===== src/rtl/obu_bit_reader.sv =====
// ---------------------------------------------------------------------------
// obu_bit_reader
//
// Bit-level reader placed between the OBU field aligner and the OBU header /
// sequence-header parse FSMs. Aligned 32-bit words (MSB first) are buffered
// in a 64-bit left-justified shift window. The parser issues one request at
// a time: a fixed-width field f(n), a leb128 value, or byte_alignment().
//
// Ports
//   clk            clock
//   rst_n          asynchronous active-low reset
//   flush          synchronous clear of window, counters and FSM (new OBU)
//   word_in        aligned word from the aligner, bit 31 first in stream
//   word_valid     word_in holds a word
//   word_pop       word consumed this cycle (aligner pop)
//   req_valid      request present
//   req_ready      reader accepts a request (FSM idle)
//   req_mode       00 f(n), 01 leb128, 10 byte_align, 11 reserved
//   req_len        n for f(n), legal 0..32
//   rsp_valid      result present, held until rsp_ready
//   rsp_ready      consumer accepts the result
//   rsp_data       field value, right-justified, zero-extended
//   rsp_err        illegal request or leb128 overflow
//   bits_consumed  bits retired since reset/flush, wraps modulo 2^32
// ---------------------------------------------------------------------------
module obu_bit_reader #(
   parameter int DATA_WIDTH = 32
) (
   input  logic                  clk,
   input  logic                  rst_n,
   input  logic                  flush,
   input  logic [DATA_WIDTH-1:0] word_in,
   input  logic                  word_valid,
   output logic                  word_pop,
   input  logic                  req_valid,
   output logic                  req_ready,
   input  logic [1:0]            req_mode,
   input  logic [5:0]            req_len,
   output logic                  rsp_valid,
   input  logic                  rsp_ready,
   output logic [DATA_WIDTH-1:0] rsp_data,
   output logic                  rsp_err,
   output logic [31:0]           bits_consumed
);

   localparam logic [1:0] MODE_FIX = 2'b00;
   localparam logic [1:0] MODE_LEB = 2'b01;
   localparam logic [1:0] MODE_ALN = 2'b10;

   typedef enum logic [2:0] {
      S_IDLE,
      S_FIX,
      S_LEB,
      S_ALN,
      S_RSP
   } state_t;

   state_t        state_reg, state_next;

   // Window: valid bits left-justified at win_reg[63]; bits below level are 0
   // so that a refill can simply be OR-ed in.
   logic [63:0]   win_reg, win_next;
   logic [6:0]    level_reg, level_next;
   logic [31:0]   bc_reg, bc_next;

   logic [5:0]    len_reg, len_next;
   logic [55:0]   leb_acc_reg, leb_acc_next;
   logic [2:0]    leb_cnt_reg, leb_cnt_next;
   logic [31:0]   data_reg, data_next;
   logic          err_reg, err_next;

   // Per-cycle consume amount (0..32) decided by the FSM.
   logic [5:0]    consume;

   logic [31:0]   fix_data;
   logic [7:0]    leb_byte;
   logic [5:0]    leb_shift;
   logic [2:0]    aln_bits;
   logic [63:0]   win_shifted;
   logic [6:0]    level_avail;
   logic [63:0]   win_fill;

   // ------------------------------------------------------------------
   // Refill. level <= 32 leaves room for a full word even if nothing is
   // consumed this cycle. Held low during reset and flush so the aligner
   // never loses a word into registers that are being cleared.
   // ------------------------------------------------------------------
   assign word_pop = rst_n && !flush && word_valid && (level_reg <= 7'd32);

   // ------------------------------------------------------------------
   // Field extraction helpers
   // ------------------------------------------------------------------
   // win[63 -: n] right-justified; a shift by 32 (n = 0) yields 0.
   assign fix_data  = win_reg[63:32] >> (6'd32 - len_reg);

   assign leb_byte  = win_reg[63:56];
   // 7 * leb_cnt as 8*cnt - cnt, max 49.
   assign leb_shift = {leb_cnt_reg, 3'b000} - {3'b000, leb_cnt_reg};

   // (8 - bits_consumed[2:0]) & 7 is the 3-bit two's complement.
   assign aln_bits  = 3'd0 - bc_reg[2:0];

   // ------------------------------------------------------------------
   // Next-state / response logic
   // ------------------------------------------------------------------
   always_comb begin
      state_next   = state_reg;
      len_next     = len_reg;
      leb_acc_next = leb_acc_reg;
      leb_cnt_next = leb_cnt_reg;
      data_next    = data_reg;
      err_next     = err_reg;
      consume      = 6'd0;

      case (state_reg)
         S_IDLE: begin
            if (req_valid) begin
               len_next     = req_len;
               leb_acc_next = 56'd0;
               leb_cnt_next = 3'd0;
               data_next    = 32'd0;
               err_next     = 1'b0;
               if ((req_mode == 2'b11) || (req_len > 6'd32)) begin
                  // Rejected without touching the window.
                  err_next   = 1'b1;
                  state_next = S_RSP;
               end else if (req_mode == MODE_FIX) begin
                  state_next = S_FIX;
               end else if (req_mode == MODE_LEB) begin
                  state_next = S_LEB;
               end else if (req_mode == MODE_ALN) begin
                  state_next = S_ALN;
               end
            end
         end

         S_FIX: begin
            if (level_reg >= {1'b0, len_reg}) begin
               consume    = len_reg;
               data_next  = fix_data;
               state_next = S_RSP;
            end
         end

         S_LEB: begin
            if (level_reg >= 7'd8) begin
               consume      = 6'd8;
               leb_acc_next = leb_acc_reg
                            | ({49'd0, leb_byte[6:0]} << leb_shift);
               leb_cnt_next = leb_cnt_reg + 3'd1;
               // Stop on a terminating byte or after the 8th byte.
               if (!leb_byte[7] || (leb_cnt_reg == 3'd7)) begin
                  state_next = S_RSP;
                  data_next  = leb_acc_next[31:0];
                  // A continuation bit can only survive to here on the
                  // 8th byte, so leb_byte[7] alone flags that case.
                  err_next   = (|leb_acc_next[55:32]) || leb_byte[7];
               end
            end
         end

         S_ALN: begin
            if (level_reg >= {4'd0, aln_bits}) begin
               consume    = {3'd0, aln_bits};
               data_next  = 32'd0;
               state_next = S_RSP;
            end
         end

         S_RSP: begin
            if (rsp_ready) begin
               data_next  = 32'd0;
               err_next   = 1'b0;
               state_next = S_IDLE;
            end
         end

         default: begin
            state_next = S_IDLE;
         end
      endcase
   end

   // ------------------------------------------------------------------
   // Window datapath: consume first, then append the popped word directly
   // behind the remaining valid bits.
   // ------------------------------------------------------------------
   always_comb begin
      win_shifted = win_reg << consume;
      level_avail = level_reg - {1'b0, consume};
      win_fill    = 64'd0;
      if (word_pop) begin
         win_fill = {word_in, 32'd0} >> level_avail;
      end
      win_next    = win_shifted | win_fill;
      level_next  = level_avail + (word_pop ? 7'd32 : 7'd0);
      bc_next     = bc_reg + {26'd0, consume};
   end

   // ------------------------------------------------------------------
   // State register
   // ------------------------------------------------------------------
   always_ff @(posedge clk or negedge rst_n) begin
      if (!rst_n) begin
         state_reg <= S_IDLE;
      end else if (flush) begin
         state_reg <= S_IDLE;
      end else begin
         state_reg <= state_next;
      end
   end

   // ------------------------------------------------------------------
   // Datapath registers
   // ------------------------------------------------------------------
   always_ff @(posedge clk or negedge rst_n) begin
      if (!rst_n) begin
         win_reg     <= 64'd0;
         level_reg   <= 7'd0;
         bc_reg      <= 32'd0;
         len_reg     <= 6'd0;
         leb_acc_reg <= 56'd0;
         leb_cnt_reg <= 3'd0;
         data_reg    <= 32'd0;
         err_reg     <= 1'b0;
      end else if (flush) begin
         win_reg     <= 64'd0;
         level_reg   <= 7'd0;
         bc_reg      <= 32'd0;
         len_reg     <= 6'd0;
         leb_acc_reg <= 56'd0;
         leb_cnt_reg <= 3'd0;
         data_reg    <= 32'd0;
         err_reg     <= 1'b0;
      end else begin
         win_reg     <= win_next;
         level_reg   <= level_next;
         bc_reg      <= bc_next;
         len_reg     <= len_next;
         leb_acc_reg <= leb_acc_next;
         leb_cnt_reg <= leb_cnt_next;
         data_reg    <= data_next;
         err_reg     <= err_next;
      end
   end

   // ------------------------------------------------------------------
   // Outputs
   // ------------------------------------------------------------------
   assign req_ready     = (state_reg == S_IDLE);
   assign rsp_valid     = (state_reg == S_RSP);
   assign rsp_data      = data_reg;
   assign rsp_err       = err_reg;
   assign bits_consumed = bc_reg;

endmodule


===== config.mk =====
export PLATFORM = asap7
export DESIGN_NAME = obu_bit_reader
export DESIGN_NICKNAME = d
export VERILOG_FILES = /design/src/rtl/obu_bit_reader.sv
export SDC_FILE = /design/constraint.sdc
export NUM_CORES = 1
export LEC_CHECK = 0
export ABC_AREA = 1
export ABC_CLOCK_PERIOD_IN_PS = 940
export BUFFER_PORTS_ARGS = -buffer_cell BUFx2_ASAP7_75t_R
export CORE_MARGIN = 2
export CORE_UTILIZATION = 35
export CORNER = TC
export CTS_CLUSTER_SIZE = 24
export DETAILED_ROUTE_END_ITERATION = 7
export PLACE_DENSITY = 0.55
export SLEW_MARGIN = 20
export SYNTH_ARGS = -nofsm -noshare
export SYNTH_HDL_FRONTEND = slang
export SYNTH_SLANG_ARGS = --single-unit

===== constraint.sdc =====
# times in ps, capacitances in fF
create_clock -name clk -period 940 [get_ports clk]
set_input_delay 94 -clock clk [delete_from_list [all_inputs] [get_ports clk]]
set_output_delay 94 -clock clk [all_outputs]
set_load 2 [all_outputs]

==> results of run 1 <==
[routing by layer]
layer  GRT usage  share of wire  vias to the layer above  routed length (µm)
M2        0.2263           0.41                    15950                4109
M4       0.01598          0.074                      118                 738
M1             -              -                    10250                   -
M5      0.008533          0.014                        0                 143
M3        0.1866           0.50                     1317                4943
M7             0              0                        -                   0
M6             0              0                        0                   0
[synthesized netlist by cell type (all sizes together), types with 3 or more instances]
library cell / n
AND3: 54
AO32: 8
DFFASRHQN: 204
AO22: 4
OAI22: 3
BUF: 207
AOI211: 3
AND2: 113
OR2: 6
AND5: 10
INV: 290
AO221: 11
NOR3: 32
NAND3: 43
OR4: 8
AND4: 14
OR3: 42
AO21: 206
OAI21: 423
NOR2: 288
AOI21: 639
NAND2: 257
OA211: 7
OA21: 76
XOR2: 17
[power by group]
| group | switching (W) | internal (W) |
|---|---|---|
| Sequential | 0.0000169 | 0.000170 |
| Clock | 0.000101 | 0.000115 |
| Combinational | 0.000357 | 0.000170 |
| Total | 0.000475 | 0.000455 |
[stage by stage]
| stage | setup slack (ps) | hold slack (ps) | power, W | instances | utilization |
|---|---|---|---|---|---|
| global route | 189.4 | 10.92 | 0.0009655 | 3442 | 0.3733 |
| global placement | 225.8 | 56.61 | 0.0007122 | 3415 | 0.3664 |
| CTS | 221.1 | 9.088 | 0.0009288 | 3439 | 0.3721 |
| finish | 214.9 | 15.91 | 0.0009305 | 3442 | 0.3733 |
| detailed placement | 225.6 | 56.92 | 0.0007133 | 3415 | 0.3664 |
| floorplan | 262.9 | 53.92 | 0.0006481 | 3176 | - |
[final timing paths]
kind	endpoint	depth (start not counted)	slack, ps	startpoint
worst max-delay path	win_reg[62]$_DFF_PN0_	16	215	level_reg[1]$_DFF_PN0_
worst min-delay path	win_reg[4]$_DFF_PN0_	2	16	rst_n
worst max register to register	win_reg[62]$_DFF_PN0_	16	215	level_reg[1]$_DFF_PN0_
worst min register to register	rsp_data[15]$_DFFE_PN0P_	1	56	rsp_data[15]$_DFFE_PN0P_
max in group asynchronous	leb_acc_reg[7]$_DFFE_PN0P_	5	688	rst_n
min in group clk	len_reg[3]$_DFFE_PN0P_	2	36	req_len[3]
[critical path, cell delays in order (launching register included)]
cell	delay, ps
DFFASRHQNx1	92
INVx1	54
NAND2x1	22
INVx1	16
OAI21x1	11
AOI21x1	75
INVx2	24
BUFx3	52
NAND3x2	81
BUFx3	63
AOI21x1	26
OAI21x1	31
NOR2x1	25
NAND2x1	32
NOR2x1	34
NAND2x1	36
AOI21x1	19
[cell families (layout without fill, tap and decap cells)]
logic type	Yosys count	count (layout)
adder cells (fa/ha/maj)	2	2
buffers and inverters	497	472
AO/OA/AOI/OAI	1383	1383
AND/OR/NAND/NOR	867	867
XOR/XNOR	19	19
other	1	204
flip-flops	204	204
[area by class of cell]
type                       count  area [µm²]  share of cell area
multi-input combinational   2271       240.9              0.6545
clock buffer                  19       5.074             0.01379
inverter                     290       12.99             0.03530
tap                          291       8.486             0.02306
timing repair buffer         159       13.98             0.03799
sequential                   204       77.33              0.2101
clock inverter                 4      0.3791            0.001030
tie                          204       8.923             0.02424
==> impl_metrics.ini, run 1 <==
[clocking]
clock_latency_ps = 88
cts_setup_buffers = 0
post_cts_resized = 0
cts.htree.levels = 1
ctsLongestPathBuffers = 3
cts_buffers = 15
cts_sinks = 204
cts_hold_buffers = 1
clk_pin_slew_worst_paths_ps = 15
cts_tree = done
clockRootBuffer = BUFx8

[yosys]
synth.area.top_cells = DFFASRHQNx1, AOI21x1, OAI21x1, NOR2x1, NAND2x1
yosysUniqueCellTypes = 42
synth_area_leader_cell = DFFASRHQNx1
ys.flop_type = DFFASRHQNx1
synth-compound-area-share = 0.4446
ys_ff_latch = 204
synth_top_area_share = 0.2218
postSynthAreaPerCell_um2 = 0.1173
ys_seq_area_frac = 0.2218
synth_xor_area_frac = 0.008783
netlist_area_um2 = 348.6
async_reset_ff_frac = 1.000
synthAdderAreaFrac = 0.001171
yosys.area_share.simple = 0.2364
synthCells = 2973
synth_comb_area_leader = compound AO/OA/AOI/OAI gates
synth_warnings = 1

[final_layout]
area_growth_pct = 5.571
drive_gt1_frac = 0.1355
final_cell_mix = AOI21x1, OAI21x1, NOR2x1
final_common_cell = AOI21x1
fillCellCount = 5216
fin_area_um2 = 368.0
insertedDiodeCount = 0
largest_reg_flops = 64
num-nets-final = 3193

[placed_design]
port_buffers = 113
gp_congestion = 0.5955
hpwl_mm = 7.718
dpl_cell_area_um2 = 361.3

[floorplanning]
num_rows = 116
die_h_um = 35.56
die_w_um = 35.56
die-area_um2 = 1265
ios = 114
start_util = 0.3536
coreArea_um2 = 986.0

[setup_path]
crit_required_ps = 1017
path_max_fanout = 22
cp-start-kind = register
worstSetupEndpointType = register
crit_type = register to register
arrival_ps = 802

[sta]
finClkSkew_ps = 10.23
post-route-period-util = 0.7714
maxSlewHeadroom = -0.1023
drv_slew = 23
tightest_slew_ps = 352.7
finalSetupTns_ps = 0
fmax_mhz = 1379
rsz0062_at_grt = no
hold_viol = 0
finalSetupViolCount = 0
period_minus_slack_ps = 725.1

[global_routing]
grt_pass1_vias = 23500
grt-ovfl-total = 0
grt_max_degree = 71
grt_pass1_wl_mm = 14.52
grtUsageTotal = 0.09056

[drt]
vias_per_cell = 8.026
vias = 27630
drtAntennaViolNets = 0
post-route-drc-count = 0
drtIter0Drc = 521
dr.pass1.iters = 4
wl_per_cell_um = 2.886
drt-total-wl_mm = 9.933

[power]
peakVddDrop_mv = 1.713
power_density_nw_per_um2 = 2528
p_leak_nw = 314.1

[worst_hold_path]
hp-class = primary input to asynchronous set/reset pin

[status]
outcome = finished, violations left
violations = max-slew violations

[run]
drv_cap = 0
(Power assumes the default switching activity.)
==> inputs of run 2 (changes only) <==
--- a/config.mk
+++ b/config.mk
@@ -5,15 +5,15 @@
 export SDC_FILE = /design/constraint.sdc
 export NUM_CORES = 1
 export LEC_CHECK = 0
-export ABC_AREA = 1
-export ABC_CLOCK_PERIOD_IN_PS = 940
+export ABC_AREA = 0
+export ABC_CLOCK_PERIOD_IN_PS = 620
 export BUFFER_PORTS_ARGS = -buffer_cell BUFx2_ASAP7_75t_R
 export CORE_MARGIN = 2
 export CORE_UTILIZATION = 35
 export CORNER = TC
 export CTS_CLUSTER_SIZE = 24
 export DETAILED_ROUTE_END_ITERATION = 7
-export PLACE_DENSITY = 0.55
+export PLACE_DENSITY = 0.57
 export SLEW_MARGIN = 20
 export SYNTH_ARGS = -nofsm -noshare
 export SYNTH_HDL_FRONTEND = slang
==> constraint.sdc (replaced) <==
# times in ps, capacitances in fF
create_clock -name clk -period 620 [get_ports clk]
set_input_delay 62 -clock clk [delete_from_list [all_inputs] [get_ports clk]]
set_output_delay 62 -clock clk [all_outputs]
set_load 2 [all_outputs]
==> run 2 against run 1 <==
Net effect: the flow now finishes without violations; critical path type unchanged; register-to-register slack got worse by 200 ps; synthesized area decreased by 12%; first-iteration DRC count increased by 89%; setup slack got worse by 200 ps; clock skew increased by 1.5 ps; sequential share of layout area increased by 2.3 points; maximum frequency increased by 20%; highest routed layer is now M7; routed wire length decreased by 0.35%; global-route usage increased by 1.0 points; critical path depth unchanged.
==> impl_metrics.ini, run 2 <==
[setup_path]
cp_num_buf_inv = 3
r2r-start = level_reg[3]$_DFF_PN0_
cp-startpoint = level_reg[3]$_DFF_PN0_
arrival_ps = 666
reg2reg_setup_slack_ps = 18
ff2ff_path_depth = 16
r2r-end = win_reg[35]$_DFF_PN0_
crit_family = compound AO/OA/AOI/OAI gates
cp-start-kind = register
crit_end = win_reg[35]$_DFF_PN0_
worstSetupEndpointType = register
crit_type = register to register
path_max_fanout = 11
crit_path_max_incr_delay_ps = 75
path_cells = AND2x4 -> AND2x4 -> OAI21x1 -> OA211x2 -> AO21x2 -> FAx1 -> BUFx3 -> INVx3 -> BUFx3 -> NAND2x2 -> OR3x1 -> OA211x2 -> OAI21x1 -> OR3x1 -> AND4x1 -> AO21x1
path_depth = 16
crit_slowest_cell = DFFASRHQNx1
crit_required_ps = 683

[final_layout]
area_growth_pct = 7.873
final_cell_mix = AO21x1, DFFASRHQNx1, TIEHIx1
fin_area_um2 = 331.2
final_common_cell = AO21x1
largest_reg_flops = 64
insertedDiodeCount = 0
drive_gt1_frac = 0.3957
num-nets-final = 2701

[floorplanning]
die-area_um2 = 1130
die_w_um = 33.62
start_util = 0.3532
die_h_um = 33.62
num_rows = 109
ios = 114
coreArea_um2 = 869.3

[clocking]
clk_pin_slew_worst_paths_ps = 18
cts_sinks = 204
ctsLongestPathBuffers = 3
cts_tree = done
clock_latency_ps = 90
cts.htree.levels = 1
cts_buffers = 14
clockRootBuffer = BUFx8

[yosys]
netlist_area_um2 = 307.0
synth_commonest_cells = AO21x1, AND2x2, BUFx2
yosysUniqueCellTypes = 44
synth_warnings = 1
ys_seq_area_frac = 0.2519
async_reset_ff_frac = 1.000
ys_ff_latch = 204
synth.area.top_cells = DFFASRHQNx1, AO21x1, AO221x1, AND2x2, OA211x2
synth.most_common_cell = AO21x1
ys.flop_type = DFFASRHQNx1
synthCells = 2450
postSynthAreaPerCell_um2 = 0.1253
synth_area_leader_cell = DFFASRHQNx1
synth_top_area_share = 0.2519

[drt]
drtIter0Drc = 986
post-route-drc-count = 0
drt-total-wl_mm = 9.898
vias = 27400
dr.pass1.iters = 5
drtAntennaViolNets = 0
wl_per_cell_um = 3.374
vias_per_cell = 9.337

[sta]
finClkSkew_ps = 11.78
finalSetupViolCount = 0
maxSlewHeadroom = 0.2528
hold_viol = 0
post-route-period-util = 0.9717
rsz0062_at_grt = no
tightest_slew_ps = 239.1
fmax_mhz = 1660
drv_slew = 0
period_minus_slack_ps = 602.4

[status]
outcome = completed

[global_routing]
grt-ovfl-total = 0
grt_max_degree = 117
grtUsageTotal = 0.1007
grt_pass1_wl_mm = 14.35
grt_pass1_vias = 23210

[run]
drv_cap = 0

[worst_hold_path]
hp-class = primary input to register
hp-start = req_len[4]

[power]
total_power_w = 0.001668
p_leak_nw = 298.4
peakVddDrop_mv = 1.918
power_density_nw_per_um2 = 5036

[placed_design]
port_buffers = 113
hpwl_mm = 7.536
dpl_cell_area_um2 = 323.6
gp_congestion = 0.6662
[run 2: metal layers]
metal,GRT usage,up-vias,routed length [µm]
M1,-,9417,-
M2,0.2400,15280,3528
M3,0.2023,2481,4769
M4,0.03118,206,1368
M5,0.01508,8,216
M6,0.0001089,4,5
M7,0.0009912,-,10
[run 2: worst min-delay path by stage]
stage,endpoint,slack [ps],cells after the start
4_1_cts,len_reg[2]$_DFFE_PN0P_,0.2,2
5_1_grt,len_reg[2]$_DFFE_PN0P_,0.5,2
3_3_place_gp,leb_acc_reg[55]$_DFFE_PN0P_,56,1
2_1_floorplan,bits_consumed[0]$_DFF_PN0_,41,0
6_report,len_reg[4]$_DFFE_PN0P_,3,2
3_5_place_dp,leb_acc_reg[53]$_DFFE_PN0P_,56,1
[run 2: where the power goes]
part / internal [W] / switching, W
Clock: 0.000165 / 0.000158
Sequential: 0.000310 / 0.0000509
Combinational: 0.000446 / 0.000538
Total: 0.000921 / 0.000747
[run 2: logic make-up after synthesis]
group	synth area share
compound gates	0.4146
xor+xnor	0.02403
fa+ha+maj	0.003894
buf+inv	0.07574
flops	0.2519
other cells	0.0001425
simple gates	0.2297
[run 2: what timing repair did]
action,in CTS,in global routing
setup endpoints to repair,1,53
hold buffers,1,0
setup buffers,0,13
hold endpoints to repair,46,0
gates resized for setup,1,10
pin swaps,0,7
[run 2: through the flow]
| stage | setup TNS (ps) | cells | setup WS, ps | util | hold WS (ps) |
|---|---|---|---|---|---|
| 2_1_floorplan | -1752 | 2653 | -43.75 | - | 40.84 |
| 3_3_place_gp | 0 | 2892 | 10.52 | 0.3716 | 55.63 |
| 3_5_place_dp | 0 | 2896 | 11.27 | 0.3722 | 56.00 |
| 4_1_cts | 0 | 2921 | 2.353 | 0.3791 | 0.1795 |
| 5_1_grt | 0 | 2934 | 1.351 | 0.3810 | 0.4584 |
| 6_report | 0 | 2934 | 17.56 | 0.3810 | 3.253 |
[run 2: final cells by class]
class,count,area (µm²)
Clock buffer,17,4.636
Clock inverter,7,1.181
Fill cell,4277,538.1
Inverter,122,5.453
Multi-Input combinational cell,1888,206.8
Sequential cell,204,77.33
Tap cell,273,7.961
Tie cell,204,8.923
Timing Repair Buffer,219,18.94
==> inputs of run 3 (changes only) <==
--- a/config.mk
+++ b/config.mk
@@ -13,7 +13,7 @@
 export CORNER = TC
 export CTS_CLUSTER_SIZE = 24
 export DETAILED_ROUTE_END_ITERATION = 7
-export PLACE_DENSITY = 0.57
+export PLACE_DENSITY = 0.64
 export SLEW_MARGIN = 20
 export SYNTH_ARGS = -nofsm -noshare
 export SYNTH_HDL_FRONTEND = slang
==> run 3 against run 2 <==
Net effect: the run now ends with negative setup slack unresolved; cell area grew 0.27%; sequential power about the same; cell count about the same; clock power hardly changed; clock skew is 2.0 ps lower; register-to-register slack lost 20 ps; core utilization grew 0.10 points; power shrank 0.25%; sequential share of layout area is 0.064 points lower; global-route usage is 0.45 points lower; critical path depth shrank 4; critical endpoint is now win_reg[61]$_DFF_PN0_.
==> impl_metrics.ini, run 3 (synthesis results as in run 2) <==
[status]
outcome = finished, violations left
violations = negative setup slack

[power]
p_leak_nw = 300.1
power_density_nw_per_um2 = 5010
peakVddDrop_mv = 2.599
total_power_w = 0.001664

[placed_design]
hpwl_mm = 7.283
post-place-ws_ps = -1.761
gp_congestion = 0.6835
dpl_cell_area_um2 = 323.0
port_buffers = 113

[setup_path]
ff2ff_path_depth = 12
crit_slowest_cell = AND2x2
cp-start-kind = register
crit_type = register to register
crit_required_ps = 682
r2r-end = win_reg[61]$_DFF_PN0_
cp-startpoint = bits_consumed[1]$_DFF_PN0_
path_depth = 12
reg2reg_setup_slack_ps = -3
worstSetupEndpointType = register
crit_path_max_incr_delay_ps = 80
cp_num_buf_inv = 1
path_max_fanout = 62
r2r-start = bits_consumed[1]$_DFF_PN0_
path_cells = AND2x4 -> XNOR2x2 -> AOI211x1 -> OA211x2 -> AO21x2 -> BUFx6f -> AND2x2 -> AO33x2 -> AO221x1 -> AO22x1 -> OA22x2 -> AOI21x1
crit_family = compound AO/OA/AOI/OAI gates
crit_end = win_reg[61]$_DFF_PN0_
arrival_ps = 684

[floorplanning]
start_util = 0.3532
die_w_um = 33.62
ios = 114
die_h_um = 33.62
coreArea_um2 = 869.3
num_rows = 109
die-area_um2 = 1130

[drt]
wl_per_cell_um = 3.281
dr_wl_m4_mm = 1.538
m2_length_mm = 3.201
dr_wl_m3_mm = 4.597
post-route-drc-count = 0
drtIter0Drc = 1085
vias_per_cell = 9.382
vias = 27540
drtAntennaViolNets = 0
drt-total-wl_mm = 9.629
dr.pass1.iters = 6

[final_layout]
largest_reg_flops = 64
final_cell_mix = AO21x1, AND2x2, DFFASRHQNx1, TIEHIx1, OA21x2
fillCellCount = 4130
fin_area_um2 = 332.1
area_growth_pct = 8.168
final_common_cell = AO21x1
final_core_util = 0.3820
num-nets-final = 2704
drive_gt1_frac = 0.3971
insertedDiodeCount = 0

[sta]
finalSetupViolCount = 2
finClkSkew_ps = 9.739
maxSlewHeadroom = 0.3005
drv_slew = 0
rsz0062_at_grt = yes
post-route-period-util = 1.005
tightest_slew_ps = 223.8
period_minus_slack_ps = 622.9
hold_viol = 0
fmax_mhz = 1606
fin_ws_ps = -2.850

[clocking]
clock_latency_ps = 88
cts_sinks = 204
clk_pin_slew_worst_paths_ps = 16
cts.htree.levels = 1
ctsLongestPathBuffers = 3
cts_tree = done
clockRootBuffer = BUFx8
cts_buffers = 15

[global_routing]
grt_max_degree = 120
grt_pass1_vias = 22880
grtUsageTotal = 0.09625
grt_pass1_wl_mm = 13.83
grt-ovfl-total = 0

[worst_hold_path]
hp-class = primary input to register

[run]
drv_cap = 0
## run 3: cell count changes in the layout (fill, tap and decap cells not counted), moves of 3 or more
cell,previous run,this run
BUFx3,87,78
AND2x2,203,206
BUFx6f,14,17
BUFx2,113,117
AND2x4,6,3
## run 3: where the power goes
part / leakage (nW) / switching, W / internal (W)
clock: 8.13 / 0.000154 / 0.000168
combinational: 262 / 0.000534 / 0.000444
sequential: 29.6 / 0.0000526 / 0.000310
total: 300 / 0.000740 / 0.000923
## run 3: worst register-to-register path, delay by kind of cell (launching register included)
kind | cells | stage delay [ps]
xor+xnor | 1 | 33
buf+inv | 1 | 28
simple gates | 2 | 164
flops | 1 | 78
compound gates | 8 | 296
## run 3: final cells by class
| class | count | area (µm²) | area share |
|---|---|---|---|
| clock buffers | 19 | 4.870 | 0.01466 |
| multi-input cells | 1889 | 206.8 | 0.6227 |
| inverters | 122 | 5.511 | 0.01659 |
| flip-flops and latches | 204 | 77.33 | 0.2329 |
| well taps | 273 | 7.961 | 0.02397 |
| tie cells | 204 | 8.923 | 0.02687 |
| clock inverters | 4 | 0.9331 | 0.002810 |
| repair buffers | 220 | 19.77 | 0.05953 |
## run 3: routing by layer
| layer | vias up | track usage | share of wire |
|---|---|---|---|
| M6 | 0 | 0 | 0.0016 |
| M5 | 20 | 0.01715 | 0.029 |
| M4 | 284 | 0.03009 | 0.16 |
| M3 | 2786 | 0.1919 | 0.48 |
| M1 | 9420 | - | - |
| M7 | - | 0 | 0 |
| M2 | 15030 | 0.2289 | 0.33 |
## run 3: per-stage QoR
stage	instances	TNS [ps]	hold slack [ps]
floorplan	2653	-1752	40.84
global placement	2883	0	55.27
detailed placement	2885	-1.932	55.76
CTS	2912	0	0.09853
global route	2935	-11.81	0.5476
finish	2935	-5.137	6.788
## run 3: what timing repair did
item / in CTS / in global routing
setup buffers: 1 / 19
pin swaps: 0 / 10
gates resized for setup: 1 / 16
hold buffers: 3 / 0
hold endpoints to repair: 26 / 0
setup endpoints to repair: 3 / 59
cloned: 0 / 3
## run 3: how the worst min path moves through the flow
stage               slack, ps  cells after the start                   startpoint                          end
detailed placement         56                      1  leb_acc_reg[39]$_DFFE_PN0P_  leb_acc_reg[39]$_DFFE_PN0P_
floorplan                  41                      0                        rst_n   bits_consumed[0]$_DFF_PN0_
CTS                       0.1                      2                   req_len[2]       len_reg[2]$_DFFE_PN0P_
finish                      7                      2                   req_len[4]       len_reg[4]$_DFFE_PN0P_
global route              0.5                      2                   req_len[2]       len_reg[2]$_DFFE_PN0P_
global placement           55                      1  leb_acc_reg[55]$_DFFE_PN0P_  leb_acc_reg[55]$_DFFE_PN0P_
